===== src/rtl/trap_sequencer.sv =====
// Trap and return sequencer: synchronises the external interrupt, arbitrates
// exceptions, mret and interrupts, and drives CSR strobes plus PC redirect requests.
module trap_sequencer (
    input  logic        clk,
    input  logic        rst_n,
    input  logic        ext_irq,
    input  logic        frc_cntr_val_leq,
    input  logic        csr_rmie,
    input  logic        csr_meie,
    input  logic        csr_mtie,
    input  logic        cpu_stat_pc,
    input  logic        cpu_stat_ex,
    input  logic        illegal_ops_ex,
    input  logic        cmd_ecall_ex,
    input  logic        cmd_ebreak_ex,
    input  logic        cmd_mret_ex,
    input  logic        pc_redirect_ack,
    output logic        g_interrupt,
    output logic        g_interrupt_1shot,
    output logic [1:0]  g_interrupt_priv,
    output logic        interrupts_in_pc_state,
    output logic        g_exception,
    output logic        trap_redirect,
    output logic        mret_redirect,
    output logic        pipe_flush,
    output logic [15:0] trap_cnt
);

    typedef enum logic [2:0] {
        IDLE,
        WAIT_PC,
        ENTER,
        REDIR,
        RET_REDIR
    } state_t;

    state_t      state_q;
    logic        sync1_q;
    logic        sync2_q;
    logic        prev_q;
    logic        irq_strobe_q;
    logic        exc_strobe_q;
    logic        trap_redir_q;
    logic        mret_redir_q;
    logic        flush_q;
    logic [15:0] trap_cnt_q;

    logic        int_pend;
    logic        exc_ev;
    logic        ret_ev;

    // Two flops for metastability, a third only to find the rising edge.
    always_ff @(posedge clk or negedge rst_n) begin
        if (!rst_n) begin
            sync1_q <= 1'b0;
            sync2_q <= 1'b0;
            prev_q  <= 1'b0;
        end else begin
            sync1_q <= ext_irq;
            sync2_q <= sync1_q;
            prev_q  <= sync2_q;
        end
    end

    assign int_pend = (sync2_q & csr_meie) | (frc_cntr_val_leq & csr_mtie);
    assign exc_ev   = cpu_stat_ex & (illegal_ops_ex | cmd_ecall_ex | cmd_ebreak_ex);
    assign ret_ev   = cpu_stat_ex & cmd_mret_ex;

    always_ff @(posedge clk or negedge rst_n) begin
        if (!rst_n) begin
            state_q      <= IDLE;
            irq_strobe_q <= 1'b0;
            exc_strobe_q <= 1'b0;
            trap_redir_q <= 1'b0;
            mret_redir_q <= 1'b0;
            flush_q      <= 1'b0;
            trap_cnt_q   <= 16'h0000;
        end else begin
            irq_strobe_q <= 1'b0;
            exc_strobe_q <= 1'b0;
            unique case (state_q)
                IDLE: begin
                    if (exc_ev) begin
                        state_q      <= REDIR;
                        trap_redir_q <= 1'b1;
                        flush_q      <= 1'b1;
                        exc_strobe_q <= illegal_ops_ex;
                    end else if (ret_ev) begin
                        state_q      <= RET_REDIR;
                        mret_redir_q <= 1'b1;
                        flush_q      <= 1'b1;
                    end else if (int_pend && csr_rmie) begin
                        state_q <= WAIT_PC;
                    end
                end
                // An exception here abandons the interrupt; IDLE re-evaluates it later.
                WAIT_PC: begin
                    if (exc_ev) begin
                        state_q      <= REDIR;
                        trap_redir_q <= 1'b1;
                        flush_q      <= 1'b1;
                        exc_strobe_q <= illegal_ops_ex;
                    end else if (!int_pend || !csr_rmie) begin
                        state_q <= IDLE;
                    end else if (cpu_stat_pc) begin
                        state_q      <= ENTER;
                        irq_strobe_q <= 1'b1;
                    end
                end
                ENTER: begin
                    state_q      <= REDIR;
                    trap_redir_q <= 1'b1;
                    flush_q      <= 1'b1;
                end
                REDIR: begin
                    if (pc_redirect_ack) begin
                        state_q      <= IDLE;
                        trap_redir_q <= 1'b0;
                        flush_q      <= 1'b0;
                        trap_cnt_q   <= trap_cnt_q + 16'h0001;
                    end
                end
                RET_REDIR: begin
                    if (pc_redirect_ack) begin
                        state_q      <= IDLE;
                        mret_redir_q <= 1'b0;
                        flush_q      <= 1'b0;
                    end
                end
                default: begin
                    state_q      <= IDLE;
                    trap_redir_q <= 1'b0;
                    mret_redir_q <= 1'b0;
                    flush_q      <= 1'b0;
                end
            endcase
        end
    end

    assign g_interrupt            = sync2_q;
    assign g_interrupt_1shot      = sync2_q & ~prev_q;
    assign g_interrupt_priv       = 2'b11;
    assign interrupts_in_pc_state = irq_strobe_q;
    assign g_exception            = exc_strobe_q;
    assign trap_redirect          = trap_redir_q;
    assign mret_redirect          = mret_redir_q;
    assign pipe_flush             = flush_q;
    assign trap_cnt               = trap_cnt_q;

endmodule


===== config.mk =====
export PLATFORM = ihp-sg13g2
export DESIGN_NAME = trap_sequencer
export DESIGN_NICKNAME = d
export VERILOG_FILES = /design/src/rtl/trap_sequencer.sv
export SDC_FILE = /design/constraint.sdc
export NUM_CORES = 1
export LEC_CHECK = 0
export ABC_AREA = 1
export ABC_CLOCK_PERIOD_IN_PS = 1500
export BUFFER_PORTS_ARGS = -buffer_cell sg13g2_buf_2
export CAP_MARGIN = 20
export CORE_MARGIN = 24
export CORE_UTILIZATION = 49
export DETAILED_ROUTE_END_ITERATION = 7
export PLACE_DENSITY_LB_ADDON = 0.08
export SLEW_MARGIN = 10
export SYNTH_ARGS = -nofsm -noshare
export SYNTH_HDL_FRONTEND = slang
export SYNTH_SLANG_ARGS = --single-unit

===== constraint.sdc =====
create_clock -name clk -period 1.5 [get_ports clk]
set_input_delay 0.225 -clock clk [delete_from_list [all_inputs] [get_ports clk]]
set_output_delay 0.225 -clock clk [all_outputs]
set_load 0.01 [all_outputs]

===== ihp-sg13g2_excerpts/config.mk =====
# From ihp-sg13g2/config.mk (excerpt)
# A value set with ?= is a default, which the design's own settings replace.
export DONT_USE_CELLS += \
sg13g2_lgcp_1 \
sg13g2_sighold \
sg13g2_slgcp_1 \
sg13g2_dfrbp_2
export MIN_ROUTING_LAYER    ?= Metal2
export MAX_ROUTING_LAYER    ?= Metal5

===== ihp-sg13g2_excerpts/tech.lef =====
# From ihp-sg13g2/lef/sg13g2_tech.lef (excerpt)
LAYER Metal1
  TYPE ROUTING ;
  DIRECTION HORIZONTAL ;
  PITCH 0.42 ;
  WIDTH 0.16 ;
END Metal1
LAYER Metal2
  TYPE ROUTING ;
  DIRECTION VERTICAL ;
  PITCH 0.48 ;
  WIDTH 0.20 ;
END Metal2
LAYER Metal3
  TYPE ROUTING ;
  DIRECTION HORIZONTAL ;
  PITCH 0.42 ;
  WIDTH 0.20 ;
END Metal3
LAYER Metal4
  TYPE ROUTING ;
  DIRECTION VERTICAL ;
  PITCH 0.48 ;
  WIDTH 0.20 ;
END Metal4
LAYER Metal5
  TYPE ROUTING ;
  DIRECTION HORIZONTAL ;
  PITCH 0.42 ;
  WIDTH 0.20 ;
END Metal5
# From ihp-sg13g2/lef/sg13g2_stdcell.lef (excerpt)
SITE CoreSite
  CLASS CORE ;
  SIZE 0.48 BY 3.78 ;
END CoreSite

===== ihp-sg13g2_excerpts/setRC.tcl =====
# From ihp-sg13g2/setRC.tcl (excerpt)
# Resistance in kohm and capacitance in pF, per um of wire. Final timing uses extracted values instead.
set_layer_rc -layer Metal2 -resistance 2.53519E-03 -capacitance 1.69121E-04
set_layer_rc -layer Metal3 -resistance 1.54329E-03 -capacitance 1.82832E-04
set_layer_rc -layer Metal4 -resistance 6.31424E-04 -capacitance 1.66454E-04
set_layer_rc -layer Metal5 -resistance 6.84051E-04 -capacitance 8.57431E-05
set_wire_rc -signal -resistance 2.07259E-03 -capacitance 1.73072E-04
set_wire_rc -clock -resistance 2.48603E-03 -capacitance 1.44812E-04

===== ihp-sg13g2_excerpts/cells.lib =====
/* Excerpt of the cell library that the flow read, with its values unchanged. It holds, for a
   selection of cell families, the type with the most instances after synthesis. Some cells of the
   worst setup path after layout are included. Some of that path's arcs have their delay table, with
   only the index points near the path's slews and loads. Where several tables fit an arc's edges,
   the slowest sets its delay; tables that set no delay on this path are left out. Everything else
   is left out. */
/* ihp-sg13g2/lib/sg13g2_stdcell_typ_1p20V_25C.lib */
library (sg13g2_stdcell_typ_1p20V_25C) {
  delay_model : table_lookup;
  capacitive_load_unit (1,pf);
  leakage_power_unit : "1pW";
  time_unit : "1ns";
  voltage_unit : "1V";
  input_threshold_pct_fall : 50;
  input_threshold_pct_rise : 50;
  nom_temperature : 25;
  nom_voltage : 1.2;
  output_threshold_pct_fall : 50;
  output_threshold_pct_rise : 50;
  slew_lower_threshold_pct_fall : 20;
  slew_lower_threshold_pct_rise : 20;
  slew_upper_threshold_pct_fall : 80;
  slew_upper_threshold_pct_rise : 80;
  operating_conditions (sg13g2_stdcell_typ_1p20V_25C) {
    process : 1;
    temperature : 25;
    voltage : 1.2;
  }
  lu_table_template (TIMING_DELAY_7x7ds1) {
    variable_1 : input_net_transition;
    variable_2 : total_output_net_capacitance;
  }
  cell (sg13g2_dfrbpq_1) {
    area : 48.9888;
    cell_leakage_power : 510.516;
    pin (Q) {
      direction : "output";
      function : "IQ";
      max_capacitance : 0.3;
    }
    pin (CLK) {
      direction : "input";
      capacitance : 0.00276968;
    }
    pin (D) {
      direction : "input";
      capacitance : 0.00141962;
    }
    pin (RESET_B) {
      direction : "input";
      capacitance : 0.00508666;
    }
    ff (IQ,IQN) {
      clear : "RESET_B'";
      clocked_on : "CLK";
      next_state : "D";
    }
  }
  cell (sg13g2_inv_1) {
    area : 5.4432;
    cell_leakage_power : 63.0032;
    pin (Y) {
      direction : "output";
      function : "!(A)";
      max_capacitance : 0.3;
    }
    pin (A) {
      direction : "input";
      capacitance : 0.00286745;
    }
  }
  cell (sg13g2_inv_4) {
    area : 10.8864;
    pin (Y) {
      direction : "output";
      function : "!(A)";
      max_capacitance : 1.2;
      timing () {
        related_pin : "A";
        timing_sense : negative_unate;
        timing_type : combinational;
        cell_fall (TIMING_DELAY_7x7ds1) {
          index_1 ("0.0186, 0.0966, 0.174");
          index_2 ("0.001, 0.0936, 0.156");
          values ( \
            "0.0162646, 0.0721143, 0.106943", \
            "0.0319803, 0.117677, 0.155566", \
            "0.0399339, 0.151627, 0.196367" \
          );
        }
      }
    }
    pin (A) {
      direction : "input";
      capacitance : 0.0112211;
    }
  }
  cell (sg13g2_nand2_1) {
    area : 7.2576;
    cell_leakage_power : 81.2456;
    pin (Y) {
      direction : "output";
      function : "!(A*B)";
      max_capacitance : 0.3;
    }
    pin (A) {
      direction : "input";
      capacitance : 0.00288593;
    }
    pin (B) {
      direction : "input";
      capacitance : 0.00297812;
    }
  }
  cell (sg13g2_nand4_1) {
    area : 10.8864;
    pin (Y) {
      direction : "output";
      function : "!(A*B*C*D)";
      max_capacitance : 0.3;
      timing () {
        related_pin : "B";
        timing_sense : negative_unate;
        timing_type : combinational;
        cell_fall (TIMING_DELAY_7x7ds1) {
          index_1 ("0.0966, 0.174, 0.3294");
          index_2 ("0.001, 0.0234");
          values ( \
            "0.0971045, 0.281225", \
            "0.115536, 0.311595", \
            "0.142168, 0.366828" \
          );
        }
      }
    }
    pin (A) {
      direction : "input";
      capacitance : 0.00287103;
    }
    pin (B) {
      direction : "input";
      capacitance : 0.00301034;
    }
    pin (C) {
      direction : "input";
      capacitance : 0.00302907;
    }
    pin (D) {
      direction : "input";
      capacitance : 0.00299934;
    }
  }
  cell (sg13g2_nor2_1) {
    area : 7.2576;
    cell_leakage_power : 82.9235;
    pin (Y) {
      direction : "output";
      function : "!(A+B)";
      max_capacitance : 0.3;
    }
    pin (A) {
      direction : "input";
      capacitance : 0.00304068;
    }
    pin (B) {
      direction : "input";
      capacitance : 0.00291906;
    }
  }
  cell (sg13g2_nor3_2) {
    area : 16.3296;
    pin (Y) {
      direction : "output";
      function : "!(A+B+C)";
      max_capacitance : 0.6;
      timing () {
        related_pin : "A";
        timing_sense : negative_unate;
        timing_type : combinational;
        cell_rise (TIMING_DELAY_7x7ds1) {
          index_1 ("0.0966, 0.174, 0.3294");
          index_2 ("0.001, 0.0468");
          values ( \
            "0.0948904, 0.301871", \
            "0.109775, 0.323608", \
            "0.128533, 0.362803" \
          );
        }
      }
    }
    pin (A) {
      direction : "input";
      capacitance : 0.00575969;
    }
    pin (B) {
      direction : "input";
      capacitance : 0.0057518;
    }
    pin (C) {
      direction : "input";
      capacitance : 0.00557185;
    }
  }
  cell (sg13g2_xnor2_1) {
    area : 14.5152;
    cell_leakage_power : 194.767;
    pin (Y) {
      direction : "output";
      function : "!(A^B)";
      max_capacitance : 0.3;
      timing () {
        related_pin : "B";
        timing_sense : positive_unate;
        timing_type : combinational;
        when : "A";
        cell_fall (TIMING_DELAY_7x7ds1) {
          index_1 ("0.0186, 0.0966");
          index_2 ("0.001, 0.0234");
          values ( \
            "0.0719399, 0.16319", \
            "0.103958, 0.197621" \
          );
        }
      }
    }
    pin (A) {
      direction : "input";
      capacitance : 0.00562179;
    }
    pin (B) {
      direction : "input";
      capacitance : 0.00508831;
    }
  }
}

* Cells and area after synthesis, for the excerpt's cell types
Instances and area:
- dfrbpq_1 | number 27, area 1322.7 µm²
- nand2_1 | number 18, area 130.6 µm²
- inv_1 | number 13, area 70.8 µm²
- nor2_1 | number 12, area 87.1 µm²
- xnor2_1 | number 10, area 145.2 µm²
- nor3_2 | number 3, area 49.0 µm²
- inv_4 | number 1, area 10.9 µm²
- nand4_1 | number 1, area 10.9 µm²
- other types (16) | number 40, area 406.4 µm²
- all cells | number 125, area 2233.5 µm²

* Slew, load and delay along the final worst setup path
Loads are pin plus wire capacitance. Wire resistance can move a delay away from a plain table lookup.
Launch: path kind flip-flop to flip-flop, clock arrival at the launching flip-flop 0.2031 ns
Arc by arc:
- dfrbpq_2 | arc CLK -> Q, transitions rise -> rise, wire delay to the input 0.0000 ns, input transition 0.0779 ns, fanout 5, output load 0.0290 pF, cell delay 0.2398 ns, output arrival 0.4429 ns
- inv_4 | arc A -> Y, transitions rise -> fall, wire delay to the input 0.0002 ns, input transition 0.0699 ns, fanout 3, output load 0.0167 pF, cell delay 0.0394 ns, output arrival 0.4825 ns
- nor3_2 | arc B -> Y, transitions fall -> rise, wire delay to the input 0.0001 ns, input transition 0.0265 ns, fanout 3, output load 0.0158 pF, cell delay 0.1332 ns, output arrival 0.6158 ns
- nand2_2 | arc A -> Y, transitions rise -> fall, wire delay to the input 0.0002 ns, input transition 0.1311 ns, fanout 4, output load 0.0193 pF, cell delay 0.1065 ns, output arrival 0.7225 ns
- nor3_2 | arc C -> Y, transitions fall -> rise, wire delay to the input 0.0002 ns, input transition 0.0840 ns, fanout 3, output load 0.0153 pF, cell delay 0.1321 ns, output arrival 0.8548 ns
- nand4_1 | arc B -> Y, transitions rise -> fall, wire delay to the input 0.0002 ns, input transition 0.1332 ns, fanout 2, output load 0.0107 pF, cell delay 0.1876 ns, output arrival 1.0426 ns
- nor3_2 | arc A -> Y, transitions fall -> rise, wire delay to the input 0.0002 ns, input transition 0.1552 ns, fanout 4, output load 0.0149 pF, cell delay 0.1704 ns, output arrival 1.2131 ns
- buf_1 | arc A -> X, transitions rise -> rise, wire delay to the input 0.0001 ns, input transition 0.1302 ns, fanout 1, output load 0.0044 pF, cell delay 0.1021 ns, output arrival 1.3154 ns
- nand2_1 | arc A -> Y, transitions rise -> fall, wire delay to the input 0.0000 ns, input transition 0.0317 ns, fanout 1, output load 0.0058 pF, cell delay 0.0550 ns, output arrival 1.3704 ns
- xnor2_1 | arc B -> Y, transitions fall -> fall, wire delay to the input 0.0000 ns, input transition 0.0526 ns, fanout 1, output load 0.0021 pF, cell delay 0.0904 ns, output arrival 1.4608 ns
At the end point: arrival time 1.4608 ns, required time 1.5894 ns, path slack 0.1285 ns

==> metrics.md <==
| Metric | Value |
|---|---|
| Outcome | `complete, no violations` |
| DP Wirelength | `~3300 um` |
| ANT cells | `0` |
| Routed wl Metal3 | `approximately 1600 um` |
| Peak supply drop | `4790 uV` |
| Die area | `roughly 13,000 um2` |
| Final period utilization | `about nine tenths` |
| Slew headroom | `91.30%` |
| Hold Path Sink | `sync1_q` |
| Max Cap Viol | `0` |
| Max FO, Critical Path | `5` |
| Cts bufs inserted | `5` |
| Area share of the largest cell type after synthesis | `59.22%` |
| Critical Path End Type | `flip-flop` |
| FF-to-FF End | `trap_cnt[13]` |
| Global Route Usage Sum | `~4.4%` |
| GR Util Metal3 | `6.237%` |
| Min-delay src | `ext_irq` |
| Final Max Slew Viols | `0` |
| Gpl congestion | `around 0.50` |
| Chip Width | `between 100 and 150 um` |
| DP Worst Slack | `roughly 0.12 ns` |
| Sequential area share after synthesis | `59.22%` |
| CP max-delay cell | `dfrbpq_2` |
| Min Tclk post-route | `approximately 1.4 ns` |
| Critical Path Max Stage Delay | `~0.24 ns` |
| CTS Buffer Depth | `2` |
| Setup-failing EPs final | `0` |
| Critical Path Start Type | `flip-flop` |
| Die Height | `~120 um` |
| Min-delay worst type | `input pin to flip-flop` |
| Layout area overhead | `19.09%` |
| Mean Syn Cell Area | `17.87 um2` |
| Worst-path cell chain | `inv_4, nor3_2, nand2_2, nor3_2, nand4_1, nor3_2, buf_1, nand2_1, xnor2_1` |
| Hold WS | `around 0.11 ns` |
| Worst-path clk slew | `approximately 0.080 ns` |
| Ys Warns | `1` |
| Post-Layout Cell Count | `about 170` |
| Hold Path Depth | `1` |
| LEAKAGE | `approximately 0.12 uW` |
| Buf/Inv on CP | `2` |
| Max-fanout violation count | `0` |
| Synth cell types | `24` |
| Clock Latency Late Sink | `approximately 0.20 ns` |
| WL Metal4 | `approximately 130 um` |
| Initial DRC count | `between 80 and 90` |
| Largest net degree at the start of global routing | `9` |
| Final Hold Viols | `0` |
| Htree depth | `2` |
| DRC Markers | `0` |
| Tapcells | `0` |
| Area leader, netlist | `dfrbpq_1` |
| Worst r2r src | `state_q[0]` |
| Metal2 wire length | `~2200 um` |
| Achievable Freq | `~0.73 GHz` |
| Initial antenna violation count | `0` |
| Worst EP arrival | `1.46 ns` |
| GR Overflow Total | `0` |
| Synth Register Bits | `27` |
| Cell Area, Synth | `about 2200 um2` |
| WL/cell | `roughly 23 um` |
| Crit path max-delay family | `simple AND/OR/NAND/NOR gates` |
| R2R depth | `9` |
| Fin nets | `188` |
| WS Path Type | `flip-flop to flip-flop` |
| Flop-to-flop setup slack | `0.13 ns` |
| Final core utilization | `61.60%` |
| Slew @ Worst Pin | `around 0.22 ns` |
| Metal4 usage | `0%` |
| CTS tree | `done` |
| Design Power | `between 1500 and 2000 uW` |
| DR vias/cell | `5.520` |
| Total wire length | `3985 um` |
| Port-buffer cells | `36` |
| Initial Util | `between 50% and 60%` |
| Vias in the first global route | `966` |
| Antenna viol nets, final | `0` |
| Row cnt | `17` |
| Final worst slack | `roughly 0.13 ns` |
| Vias | `~960` |
| P per Cell Area | `roughly 680 nW/um2` |
| Placed cell count | `about 170` |
| CTS Root Cell | `buf_2` |
| Grt peak-use layer | `Metal2` |
| Share of layout cells above drive strength 1 | `between 20 and 30%` |
| DRT Pass-1 Iters | `4` |
| Clock Sinks | `27` |
| Core Area | `approximately 4300 um2` |
| Clk_skew | `about 0.0073 ns` |
| Most used cell, CP | `nor3_2` |
| WP data required | `1.59 ns` |
| Post-Synthesis Cells | `125` |
| GR Layer Usage Metal2 | `approximately an eighth` |
| Boundary Pins | `39` |
| Area contributors post-synth | `dfrbpq_1, xnor2_1, nand2_1` |
| Global-route wire length before repair | `approximately 6400 um` |
[synth_stat cells (all sizes together)]
library cell	number
dfrbpq	27
nand2	19
inv	15
nor2	12
xnor2	10
nand3	9
a21oi	5
nor3	5
o21ai	4
xor2	4
nor2b	3
and2	2
buf	2
mux2	2
and3	1
nand2b	1
nand4	1
nor4	1
or3	1
tiehi	1
[through the flow]
step	setup TNS, ns	cell area, um2
detailed placement	0	2589
floorplan	0	2241
CTS	0	2640
global route	-0.001946	2660
finish	0	2660
global placement	0	2589
[power by group]
part	internal, uW	switching [uW]
Combinational	184	201
Sequential	1140	70.3
Clock	69.2	141
Total	1390	412
[flip-flops by register name, summed over array words and instances, names as in the netlist]
name and flops:
g_exception 1, trap_redirect 1, pipe_flush 1, state_q 3
sync1_q 1, mret_redirect 1, interrupts_in_pc_state 1, trap_cnt 16
prev_q 1, g_interrupt 1
[routing by layer]
layer | vias to the layer above | share of wire [%]
Metal4 | 0 | 3.2
Metal5 | - | 0
Metal1 | 516 | -
Metal2 | 416 | 56
Metal3 | 23 | 41
[what timing repair did]
| item | in CTS | in global routing |
|---|---|---|
| setup endpoints to repair | 0 | 3 |
| setup buffers | 0 | 2 |
| gates resized for setup | 0 | 3 |
| hold buffers | 0 | 0 |
[worst max-delay path by stage]
stage                     from      endpoint  cells past startpoint
finish              state_q[0]  trap_cnt[13]                      9
global route        state_q[0]  trap_cnt[13]                      9
CTS                 state_q[0]  trap_cnt[14]                      8
detailed placement  state_q[0]  trap_cnt[15]                      8
global placement    state_q[0]  trap_cnt[14]                      8
floorplan           state_q[0]  trap_cnt[14]                      8
[cells in the final DEF (no fill, tap or decap)]
master / netlist / routed
buf_2: 0 / 41
buf_1: 2 / 7
nand3_1: 9 / 9
nor4_1: 1 / 1
nand4_1: 1 / 1
tiehi: 1 / 2
xor2_1: 4 / 4
o21ai_1: 4 / 4
xnor2_1: 10 / 10
mux2_1: 2 / 2
nor3_2: 3 / 3
nor3_1: 2 / 2
and2_1: 2 / 2
inv_1: 13 / 14
nand2_1: 18 / 18
nand2_2: 1 / 1
dfrbpq_2: 0 / 3
a21oi_1: 5 / 5
and3_1: 1 / 1
nor2_1: 12 / 12
inv_2: 1 / 1
nand2b_1: 1 / 1
dfrbpq_1: 27 / 24
inv_4: 1 / 1
nor2b_1: 3 / 3
or3_1: 1 / 1
[final cells by class]
cell class	instances	area (um2)
Clock buffer	5	45.36
Multi-Input combinational cell	80	800.2
Inverter	15	88.91
Fill cell	239	1658
Sequential cell	27	1328
Tie cell	2	14.52
Clock inverter	1	5.443
Timing Repair Buffer	43	377.4
[cells by family (layout without fill, tap and decap cells)]
kind of cell              after synthesis  after routing  synth area share [%]
xor gates and xnor gates               14             14                 9.098
other                                   1              2                0.3249
DFF                                    27             27                 59.22
and+or+nand+nor                        55             55                 21.45
AOI/OAI and AO/OA                       9              9                 3.656
muxes                                   2              2                 1.625
buffers and inverters                  17             64                 4.630
Note: power is estimated with default switching activity, not from simulation.
